File: config.mk
export PLATFORM = asap7
export DESIGN_NAME = csa_tree_pipe
export DESIGN_NICKNAME = d
export VERILOG_FILES = /design/src/rtl/csa_pkg.sv /design/src/rtl/csa_3to2.sv /design/src/rtl/csa_tree_pipe.sv
export SDC_FILE = /design/constraint.sdc
export NUM_CORES = 1
export LEC_CHECK = 0
export CAP_MARGIN = 20
export CORE_MARGIN = 1.5
export CORE_UTILIZATION = 45
export CORNER = BC
export DETAILED_ROUTE_END_ITERATION = 8
export DONT_BUFFER_PORTS = 1
export PLACE_DENSITY_LB_ADDON = 0.25
export SYNTH_ARGS = -nofsm -noshare
export SYNTH_HDL_FRONTEND = slang
export SYNTH_SLANG_ARGS = --single-unit
File: constraint.sdc
# times in ps, capacitances in fF
create_clock -name clk -period 230 [get_ports clk]
set_input_delay 23 -clock clk [delete_from_list [all_inputs] [get_ports clk]]
set_output_delay 23 -clock clk [all_outputs]
set_load 10 [all_outputs]
File: src/rtl/csa_pkg.sv
// Shared helpers for the carry-save tree: level/row counting and result width.
package csa_pkg;

    function automatic int clog2(input int n);
        int r = 0;
        while ((1 << r) < n) r++;
        return r;
    endfunction

    // Rows remaining after one 3:2 level: each triple becomes two, leftovers pass.
    function automatic int csa_next(input int r);
        return 2 * (r / 3) + (r % 3);
    endfunction

    function automatic int csa_rows(input int n, input int lvl);
        int r = n;
        for (int i = 0; i < lvl; i++) r = csa_next(r);
        return r;
    endfunction

    function automatic int csa_levels(input int n);
        int r = n;
        int l = 0;
        while (r > 2) begin
            r = csa_next(r);
            l++;
        end
        return l;
    endfunction

    function automatic int csa_out_w(input int n, input int w);
        return w + clog2(n);
    endfunction

endpackage

File: src/rtl/csa_3to2.sv
// One row of full adders: three operands in, sum and shifted carry out.
module csa_3to2 #(
    parameter int W = 8
) (
    input  logic [W-1:0] a,
    input  logic [W-1:0] b,
    input  logic [W-1:0] c,
    output logic [W-1:0] sum,
    output logic [W-1:0] carry
);
    assign sum   = a ^ b ^ c;
    assign carry = ((a & b) | (a & c) | (b & c)) << 1;
endmodule

File: src/rtl/csa_tree_pipe.sv
// Pipelined carry-save adder tree with a registered final carry-propagate add.
// Define CSA_TREE_AVG_ROUND_EN to output the rounded average (sum >> AVG_SHIFT).
module csa_tree_pipe
    import csa_pkg::*;
#(
    parameter int N_IN      = 8,
    parameter int W         = 8,
    parameter int AVG_SHIFT = 3
) (
    input  logic                             clk,
    input  logic                             rst,
    input  logic [N_IN*W-1:0]                in_data,
    input  logic                             in_valid,
    output logic                             in_ready,
    output logic [csa_out_w(N_IN, W)-1:0]    out_data,
    output logic                             out_valid,
    input  logic                             out_ready
);
    localparam int OUT_W = csa_out_w(N_IN, W);
`ifdef CSA_TREE_AVG_ROUND_EN
    localparam int R0 = N_IN + 1;
    localparam int RW = OUT_W + 1;
`else
    localparam int R0 = N_IN;
    localparam int RW = OUT_W;
`endif
    localparam int NL  = csa_levels(R0);
    localparam int LAT = NL + 1;

    logic              adv;
    logic [LAT:1]      vld_pipe;
    logic [R0-1:0][RW-1:0] rows0;
    logic [RW-1:0]     cpa;
    logic [OUT_W-1:0]  out_nx;

    // Whole pipe moves in lockstep; it only stalls when a valid result is held.
    assign adv       = out_ready | ~out_valid;
    assign in_ready  = adv;
    assign out_valid = vld_pipe[LAT];

    for (genvar k = 0; k < N_IN; k++) begin : g_in
        assign rows0[k] = RW'(in_data[k*W +: W]);
    end
`ifdef CSA_TREE_AVG_ROUND_EN
    assign rows0[N_IN] = RW'((2 ** AVG_SHIFT) / 2);
`endif

    always_ff @(posedge clk) begin
        if (rst)
            vld_pipe <= '0;
        else if (adv)
            vld_pipe <= {vld_pipe[LAT-1:1], in_valid & in_ready};
    end

    for (genvar l = 0; l < NL; l++) begin : g_lvl
        localparam int RI = csa_rows(R0, l);
        localparam int RO = csa_rows(R0, l + 1);
        localparam int NT = RI / 3;
        localparam int NP = RI - 3 * NT;

        logic [RI-1:0][RW-1:0] din;
        logic [RO-1:0][RW-1:0] dnx;
        logic [RO-1:0][RW-1:0] dq;

        if (l == 0) begin : g_first
            assign din = rows0;
        end else begin : g_next
            assign din = g_lvl[l-1].dq;
        end

        for (genvar t = 0; t < NT; t++) begin : g_fa
            csa_3to2 #(.W(RW)) u_csa (
                .a     (din[3*t]),
                .b     (din[3*t+1]),
                .c     (din[3*t+2]),
                .sum   (dnx[2*t]),
                .carry (dnx[2*t+1])
            );
        end

        for (genvar j = 0; j < NP; j++) begin : g_pass
            assign dnx[2*NT+j] = din[3*NT+j];
        end

        always_ff @(posedge clk) begin
            if (rst)
                dq <= '0;
            else if (adv)
                dq <= dnx;
        end
    end

    assign cpa = g_lvl[NL-1].dq[0] + g_lvl[NL-1].dq[1];
`ifdef CSA_TREE_AVG_ROUND_EN
    assign out_nx = OUT_W'(cpa >> AVG_SHIFT);
`else
    assign out_nx = cpa;
`endif

    always_ff @(posedge clk) begin
        if (rst)
            out_data <= '0;
        else if (adv)
            out_data <= out_nx;
    end

endmodule
==> results.json, run 1 <==
{
  "die_y_um": 17.6,
  "rsz0062_at_grt": "false",
  "max_freq_mhz": 4470,
  "final_max_slew_viol_count": 0,
  "powerDensity_nw_per_um2": 24100,
  "crit_fanout": 91,
  "cts_made_buffers": 17,
  "fp.dieW_um": 17.6,
  "synth_nets": 820,
  "netlist.area_leader.share_pct": 43.4,
  "maxUsedRoutingLayer": "M5",
  "crit_path_start": "vld_pipe[5]",
  "wl_m2_um": 629,
  "drt-total-wl_um": 1590,
  "critPathLaunchType": "register",
  "cts.sinks": 142,
  "crit_type": "reg -> reg",
  "ys_top_cells_by_area": "DFFHQNx1, OA211x2, NAND2x1, FAx1, INVx1",
  "layout-drive-gt1-share_pct": 43.7,
  "synthCells": 705,
  "num_vias": 5894,
  "ys_seq_area_share_pct": 43.4,
  "cts_max_level": 4,
  "critPathMaxStageDelay_ps": 46,
  "ys_types": 24,
  "p_int_mw": 2.04,
  "hold_violations": 0,
  "power_leakage_nw": 75.5,
  "skew_ps": 4.89,
  "tightest_slew_ps": 144,
  "via_per_inst": 6.31,
  "status": "finished clean",
  "cp.required_ps": 289,
  "grt_max_degree": 92,
  "fin_setup_tns_ps": 0,
  "initial_core_util_pct": 45.9,
  "comb_power_share_pct": 19.0,
  "finalSetupViolations": 0,
  "switchingPower_mw": 0.663,
  "reg2reg_from": "vld_pipe[5]",
  "yosys_warnings": 1,
  "cp.arrival_ps": 282,
  "routed-wl-m3_um": 776,
  "antenna_cells": 0,
  "grt_pass1_wl_um": 2590,
  "vdd_drop_max_mv": 8.50,
  "dr.pass1.iters": 4,
  "crit_path_cell_trace": "NOR2x2, BUFx3, BUFx6f, OR2x2, BUFx2, OA211x2",
  "drtIter0Drc": 204,
  "holdPathStages": 4,
  "ant_nets": 0,
  "io_pins": 81,
  "finalCriticalPeriod_ps": 224,
  "routedWlPerCell_um": 1.70,
  "row_count": 53,
  "synth_area_um2": 95.3,
  "place.detailed.hpwl_um": 1090,
  "io_buffers": 0,
  "r2r_slack_ps": 6,
  "yosysTopAreaCell": "DFFHQNx1",
  "clk_pin_slew_ps": 12,
  "hold_class": "in -> reg",
  "r2r_end": "g_lvl[0].dq[61]",
  "track_usage_pct": 6.35,
  "cts_tree": "built",
  "r2r_cells": 6,
  "relSlewSlack_pct": 55.1,
  "clock_latency_ps": 61,
  "critical-path-slowest-cell": "DFFHQNx1",
  "seqPwrFrac_pct": 40.9,
  "die_area_um2": 308,
  "crit_family": "buffers and inverters",
  "fin_nets": 931,
  "whs_endpoint": "g_lvl[0].dq[0]",
  "clockPowerShare_pct": 40.1,
  "hold_ws_ps": 2.32,
  "root_buffer": "BUFx4",
  "wl_m4_um": 127,
  "globalplace.congestion": 0.557,
  "hold_path_startpoint": "in_data[8]",
  "fin_crit_sh_pct": 97.2,
  "swShare_pct": 24.6,
  "drv_cap": 0,
  "syn_area_per_cell_um2": 0.135,
  "core_area_um2": 208,
  "overflow": 0,
  "drc": 0,
  "ys_ff_latch": 142,
  "first_global_vias": 5666,
  "clockBufferDepth": 2,
  "power_mw": 2.70,
  "crit_buf_inv": 3,
  "syn2layout_area_growth_pct": 17.6,
  "end_kind": "register"
}
area by class of cell:
cell class	instances	area (um^2)
timing repair buffer	138	10.8
inverter	137	6.08
clock buffer	28	5.76
timing repair inverter	1	0.0875
fill	981	95.8
tap	106	3.09
clock inverter	3	0.321
multi-input combinational	379	44.5
sequential	142	41.4
power groups by stage:
stage | Combinational, mW | Clock, mW | Sequential, mW
2_1_floorplan | 0.407 | 0 | 1.13
3_3_place_gp | 0.433 | 0 | 1.13
3_5_place_dp | 0.435 | 0 | 1.13
4_1_cts | 0.514 | 1.09 | 1.11
5_1_grt | 0.538 | 1.12 | 1.11
6_report | 0.513 | 1.08 | 1.11
cell families (layout without fill, tap and decap cells):
logic type	after synthesis	in the layout	share of synthesized area, %
buffers and inverters	184	307	9.90
and+or+nand+nor	160	160	14.7
AOI/OAI and AO/OA	152	152	18.7
DFF	142	142	43.4
adders and majority gates	52	52	10.8
xor gates and xnor gates	15	15	2.52
layout by cell type, fill, tap and decap left out, drive strengths merged:
cell,instances
OA22,1
FA,47
XNOR2,7
OA222,1
OA221,1
MAJ,5
XOR2,8
AO21,4
AOI211,1
NOR2,5
AND2,7
AND5,1
OR3,9
DFFHQN,142
OR2,18
AOI21,4
BUF,166
OA21,6
OA211,134
INV,141
AND3,1
NAND2,119
routing by layer:
metal / global-route usage [%] / vias to the layer above
M1: - / 2382
M2: 13.9 / 3202
M6: 0 / 0
M3: 12.6 / 258
M4: 2.62 / 52
M5: 2.00 / 0
M7: 0 / -
per-stage QoR:
stage / utilization [%] / worst slack, ps / cell area, um^2 / cells
final: 53.9 / 6.48 / 112 / 934
after floorplan: - / 33.9 / 95.3 / 705
after global placement: 46.5 / 31.5 / 96.7 / 778
after detailed placement: 46.5 / 29.1 / 96.7 / 778
after global routing: 53.9 / 5.09 / 112 / 934
after CTS: 53.7 / 0.387 / 112 / 931
timing repair:
action                                  in CTS  in global routing
cloned                                       0                  1
endpoints found under the setup margin       1                  1
resized for setup                            2                  2
pin swaps                                    0                  1
setup buffers                                0                  2
hold endpoints to repair                    65                  0
hold buffers                               122                  0
synth_stat cells (all sizes together):
cell type,instances
DFFHQN,142
INV,137
OA211,134
NAND2,119
BUF,47
FA,47
OR2,18
OR3,9
XOR2,8
AND2,7
XNOR2,7
OA21,6
MAJ,5
NOR2,5
AO21,4
AOI21,4
AND3,1
AND5,1
AOI211,1
OA221,1
OA222,1
OA22,1
worst max path at each step:
| stage | end | depth (start not counted) |
|---|---|---|
| 2_1_floorplan | out_data[10] | 7 |
| 3_3_place_gp | out_data[10] | 7 |
| 3_5_place_dp | out_data[10] | 7 |
| 4_1_cts | in_ready | 4 |
| 5_1_grt | in_ready | 4 |
| 6_report | g_lvl[0].dq[61] | 6 |
worst register-to-register path, delay by kind of cell, from the launching register on:
| kind | cells | stage delay, ps |
|---|---|---|
| AND/OR/NAND/NOR | 2 | 89 |
| AO/OA/AOI/OAI | 1 | 24 |
| flip-flops | 1 | 46 |
| buffers and inverters | 3 | 62 |
state kept, by name, summed over array words and instances (netlist names):
register and cells:
vld_pipe 5, out_data 11, g_lvl.dq 126
Power figures use the tool's default switching activity.
==> inputs of run 2 (changes only) <==
--- a/config.mk
+++ b/config.mk
@@ -11,7 +11,8 @@
 export CORNER = BC
 export DETAILED_ROUTE_END_ITERATION = 8
 export DONT_BUFFER_PORTS = 1
-export PLACE_DENSITY_LB_ADDON = 0.25
+export PLACE_DENSITY = 0.6
+export REMOVE_ABC_BUFFERS = 1
 export SYNTH_ARGS = -nofsm -noshare
 export SYNTH_HDL_FRONTEND = slang
 export SYNTH_SLANG_ARGS = --single-unit
==> run 2 against run 1 <==
  * Core utilization fell by 0.36 points
  * Sequential power barely moved
  * Worst hold slack lost 0.63 ps
  * Flip-flop and latch count stayed put
  * Worst setup slack worse by 0.78 ps
  * Non-clock buffer count shrank 9
  * Count of clock-buffer cells in the layout grew 1
==> results.json, run 2 (synthesis gave the netlist of run 1 again) <==
{
  "final_max_slew_viol_count": 0,
  "io_buffers": 0,
  "switchingPower_mw": 0.631,
  "critPathMaxStageDelay_ps": 44,
  "crit_family": "buffers and inverters",
  "setup_slack_ps": 5.70,
  "seqPwrFrac_pct": 42.0,
  "via_per_inst": 6.24,
  "grt_max_degree": 92,
  "drtIter0Drc": 140,
  "relSlewSlack_pct": 74.8,
  "crit_buf_inv": 3,
  "r2r_end": "out_data[10]",
  "top_regs": "g_lvl.dq: 126 flops, out_data: 11 flops, vld_pipe: 5 flops",
  "syn2layout_area_growth_pct": 16.8,
  "drt-total-wl_um": 1450,
  "fin_crit_sh_pct": 97.5,
  "die_area_um2": 308,
  "routedWlPerCell_um": 1.57,
  "reg2reg_from": "g_lvl[3].dq[2]",
  "cp.required_ps": 207,
  "cp.arrival_ps": 201,
  "final_common_cell": "DFFHQNx1",
  "dr.pass1.iters": 3,
  "r2r_slack_ps": 24,
  "crit_path_cell_trace": "NOR2x2, INVx6, BUFx12f, BUFx6f",
  "initial_core_util_pct": 45.9,
  "first_global_vias": 5696,
  "wl_m4_um": 94,
  "holdPathStages": 4,
  "skew_ps": 3.49,
  "largest_register_ffs": 126,
  "fillers": 1036,
  "comb_power_share_pct": 18.9,
  "p_int_mw": 2.00,
  "antenna_cells": 0,
  "hold_path_startpoint": "out_ready",
  "cts_max_level": 4,
  "crit_type": "reg -> out",
  "finalCriticalPeriod_ps": 224,
  "clockBufferDepth": 2,
  "cts_made_buffers": 17,
  "num_vias": 5757,
  "layout-drive-gt1-share_pct": 43.0,
  "die_y_um": 17.6,
  "clockPowerShare_pct": 39.1,
  "multiInputGateArea_um2": 44.5,
  "post-route-util_pct": 53.6,
  "row_count": 53,
  "seq_area_um2": 41.4,
  "tightest_slew_ps": 80.7,
  "powerDensity_nw_per_um2": 23600,
  "max_freq_mhz": 4460,
  "io_pins": 81,
  "hold_violations": 0,
  "fp.dieW_um": 17.6,
  "pre_cts_ws_ps": 26.1,
  "final_cells": 923,
  "whs_endpoint": "out_data[8]",
  "swShare_pct": 24.0,
  "status": "finished clean",
  "cts_tree": "built",
  "crit_fanout": 29,
  "critical-path-slowest-cell": "DFFHQNx1",
  "core_area_um2": 208,
  "power_leakage_nw": 75.0,
  "cts.sinks": 142,
  "fin_nets": 921,
  "drc": 0,
  "wl_m2_um": 593,
  "track_usage_pct": 6.04,
  "globalplace.congestion": 0.540,
  "power_mw": 2.63,
  "root_buffer": "BUFx4",
  "critPathLaunchType": "register",
  "drv_cap": 0,
  "end_kind": "primary output",
  "vdd_drop_max_mv": 6.87,
  "r2r_cells": 7,
  "final_cell_mix": "DFFHQNx1, INVx1, OA211x2, NAND2x1, BUFx2",
  "dp_cells": 777,
  "routed-wl-m3_um": 705,
  "clk_pin_slew_ps": 11,
  "finalSetupViolations": 0,
  "ant_nets": 0,
  "overflow": 0,
  "clock_latency_ps": 62,
  "grt_pass1_wl_um": 2480,
  "top_register": "g_lvl.dq",
  "place.detailed.hpwl_um": 951,
  "hold_class": "in -> reg"
}
run 2: area by class of cell:
class	instances	area share (%)
flip-flops and latches	142	37.2
repair buffers	129	9.45
multi-input cells	379	40.0
well taps	106	2.78
clock buffers	29	5.05
clock inverters	1	0.0655
inverters	137	5.46
run 2: worst min-delay path, cell delays in order:
cell     delay (ps)
BUFx2            11
NOR2x2           11
INVx6            14
AOI21x1          11
run 2: power by group through the flow:
stage	combinational, mW	sequential [mW]	clock, mW
final	0.497	1.10	1.03
after global routing	0.522	1.11	1.07
after CTS	0.498	1.11	1.04
after detailed placement	0.429	1.13	0
after global placement	0.427	1.13	0
after floorplan	0.422	1.13	0
run 2: worst max-delay path by stage:
stage	slack, ps	depth (start not counted)	startpoint	to
after floorplan	-831	4	vld_pipe[5]	out_data[10]
after global placement	30	7	g_lvl[3].dq[2]	out_data[10]
final	6	4	vld_pipe[5]	in_ready
after detailed placement	26	7	g_lvl[3].dq[2]	out_data[10]
after global routing	-2	4	vld_pipe[5]	in_ready
after CTS	1	4	vld_pipe[5]	in_ready
run 2: timing repair:
item,in CTS,in global routing
hold endpoints to repair,57,2
setup endpoints to repair,1,1
hold buffers,114,2
pin swaps,0,0
setup buffers,0,0
gates resized for setup,2,2
run 2: layer usage:
layer  GRT usage [%]  up-vias  share of wire [%]
M1                 -     2359                  -
M2              13.1     3146                 41
M3              11.9      198                 49
M4              2.34       54                6.5
M5              2.26        0                4.1
M6                 0        0                  0
M7                 0        -                  0
run 2: through the flow:
stage	hold slack, ps	instance area, um^2	TNS (ps)
2_1_floorplan	17.7	91.9	-85612
3_3_place_gp	19.1	97.0	0
3_5_place_dp	19.4	97.0	0
4_1_cts	0.121	111	0
5_1_grt	0.137	111	-1.51
6_report	1.69	111	0
==> inputs of run 3 (changes only) <==
--- a/config.mk
+++ b/config.mk
@@ -5,6 +5,7 @@
 export SDC_FILE = /design/constraint.sdc
 export NUM_CORES = 1
 export LEC_CHECK = 0
+export ABC_AREA = 1
 export CAP_MARGIN = 20
 export CORE_MARGIN = 1.5
 export CORE_UTILIZATION = 45
==> run 3 against run 2 <==
  * Flip-flop and latch count unchanged
  * Sequential power barely moved
  * Design area grew 2.3%
  * Worst hold slack improved by 0.13 ps
  * Count of clock-buffer cells in the layout shrank 4
  * Core utilization rose by 1.4 points
  * Clock power is 6% lower
  * Sequential share of layout area is 0.82 points lower
  * Non-clock buffer count is 48 higher
  * Largest cell class unchanged
  * Register-to-register slack got worse by 20 ps
  * First-iteration DRC count decreased by 5.7%
==> results.json, run 3 <==
{
  "status": "finished clean",
  "pre_cts_ws_ps": 48.8,
  "power_mw": 2.57,
  "grt_max_degree": 144,
  "top_regs": "g_lvl.dq: 126 flops, out_data: 11 flops, vld_pipe: 5 flops",
  "placed_area_um2": 96.2,
  "reg2reg_from": "vld_pipe[5]",
  "track_usage_pct": 6.53,
  "drt-total-wl_um": 1540,
  "syn2layout_area_growth_pct": 19.7,
  "via_per_inst": 6.17,
  "skew_ps": 5.64,
  "dp_cells": 765,
  "post-route-util_pct": 55.0,
  "top_register": "g_lvl.dq",
  "ys_top_cells_by_area": "DFFHQNx1, AOI21x1, AO21x1, FAx1, INVx1",
  "synthCells": 694,
  "powerDensity_nw_per_um2": 22600,
  "antenna_cells": 0,
  "dr.pass1.iters": 3,
  "clock_latency_ps": 64,
  "io_buffers": 0,
  "hold_class": "in -> reg",
  "ys_top_cells_by_count": "DFFHQNx1, AOI21x1, INVx1",
  "root_buffer": "BUFx4",
  "final_max_slew_viol_count": 0,
  "fp.dieW_um": 17.5,
  "fin_nets": 960,
  "rsz0062_at_grt": "false",
  "r2r_cells": 6,
  "hold_path_startpoint": "rst",
  "io_pins": 81,
  "core_area_um2": 207,
  "routedWlPerCell_um": 1.60,
  "cts_setup_buffers": 0,
  "clk_pin_slew_ps": 12,
  "cts_max_level": 4,
  "initial_core_util_pct": 45.9,
  "row_count": 53,
  "cp.required_ps": 282,
  "num_vias": 5952,
  "final_common_cell": "BUFx2",
  "cp.arrival_ps": 279,
  "cts_made_buffers": 17,
  "drtIter0Drc": 132,
  "r2r_slack_ps": 4,
  "largest_register_ffs": 126,
  "ys_types": 20,
  "die_area_um2": 308,
  "finalCriticalPeriod_ps": 226,
  "fin_setup_tns_ps": 0,
  "ys_seq_area_share_pct": 43.5,
  "critPathLaunchType": "register",
  "vdd_drop_max_mv": 7.67,
  "clockBufferDepth": 2,
  "overflow": 0,
  "globalplace.congestion": 0.533,
  "first_global_vias": 6183,
  "setup_slack_ps": 3.51,
  "max_freq_mhz": 4420,
  "fillers": 1049,
  "die_y_um": 17.5,
  "syn_area_per_cell_um2": 0.137,
  "place.detailed.hpwl_um": 949,
  "synth-async-reset-ratio_pct": 0,
  "power_leakage_nw": 66.6,
  "whs_endpoint": "g_lvl[1].dq[0]",
  "final_cells": 964,
  "synth_area_um2": 95.1,
  "yosysTopAreaCell": "DFFHQNx1",
  "crit_type": "reg -> reg",
  "netlist.area_leader.share_pct": 43.5,
  "cts_tree": "built",
  "drc": 0,
  "ant_nets": 0,
  "tightest_slew_ps": 205,
  "grt_pass1_wl_um": 2670,
  "yosys_warnings": 1,
  "fin_crit_sh_pct": 98.5,
  "ys_ff_latch": 142,
  "relSlewSlack_pct": 36.0,
  "synth-main-ff-cell": "DFFHQNx1",
  "finalSetupViolations": 0,
  "drv_cap": 0,
  "finalInstanceArea_um2": 114,
  "hold_violations": 0,
  "layout-drive-gt1-share_pct": 33.1,
  "final_cell_mix": "BUFx2, DFFHQNx1, AOI21x1, INVx1, AO21x1",
  "holdPathStages": 2,
  "crit_fanout": 143,
  "end_kind": "register",
  "synth.most_common_cell": "DFFHQNx1",
  "r2r_end": "g_lvl[0].dq[45]",
  "cts.sinks": 142,
  "hold_ws_ps": 1.82
}
-- run 3: what timing repair did --
action / in CTS / in global routing
endpoints found under the hold margin: 131 / 13
endpoints found under the setup margin: 0 / 1
hold buffers: 160 / 7
-- run 3: kinds of logic (layout without fill, tap and decap cells) --
family | Yosys count | count (layout) | synth area share [%]
simple gates | 30 | 30 | 3.07
xor+xnor | 11 | 11 | 1.87
flops | 142 | 142 | 43.5
buf+inv | 166 | 330 | 9.14
fa+ha+maj | 48 | 48 | 10.2
compound gates | 297 | 297 | 32.2
-- run 3: worst max-delay path by stage --
stage | startpoint | endpoint | cells past startpoint
after floorplan | vld_pipe[5] | out_data[10] | 4
after global placement | vld_pipe[5] | g_lvl[0].dq[47] | 4
after detailed placement | g_lvl[3].dq[2] | out_data[6] | 7
after CTS | vld_pipe[5] | in_ready | 3
after global routing | vld_pipe[5] | in_ready | 3
final | vld_pipe[5] | g_lvl[0].dq[45] | 6
-- run 3: cell type report --
type | count | area (um^2) | share of cell area (%)
timing repair buffer | 177 | 13.6 | 12.0
clock buffer | 25 | 4.81 | 4.23
clock inverter | 7 | 0.539 | 0.474
sequential | 142 | 41.4 | 36.4
tap | 106 | 3.09 | 2.71
multi-input combinational | 386 | 45.0 | 39.5
inverter | 121 | 5.39 | 4.74
-- run 3: layer usage --
metal | routed length (um) | vias up | share of wire, % | GRT usage (%)
M4 | 95 | 54 | 6.2 | 2.39
M1 | - | 2437 | - | -
M6 | 0 | 0 | 0 | 0
M5 | 60 | 0 | 3.9 | 2.28
M7 | 0 | - | 0 | 0
M2 | 638 | 3279 | 41 | 14.6
M3 | 743 | 182 | 48 | 12.7
-- run 3: critical path, cell delays in order, from the launching register on --
cell and delay, ps:
DFFHQNx1 43, NOR2x2 17, BUFx24 30, OA21x2 35, BUFx2 13, OA21x2 15
BUFx2 12
-- run 3: where the power goes --
group | switching, mW | leakage (nW) | internal [mW]
Clock | 0.379 | 4.89 | 0.589
Combinational | 0.254 | 38.8 | 0.236
Sequential | 0.0547 | 23.0 | 1.06
Total | 0.687 | 66.6 | 1.89
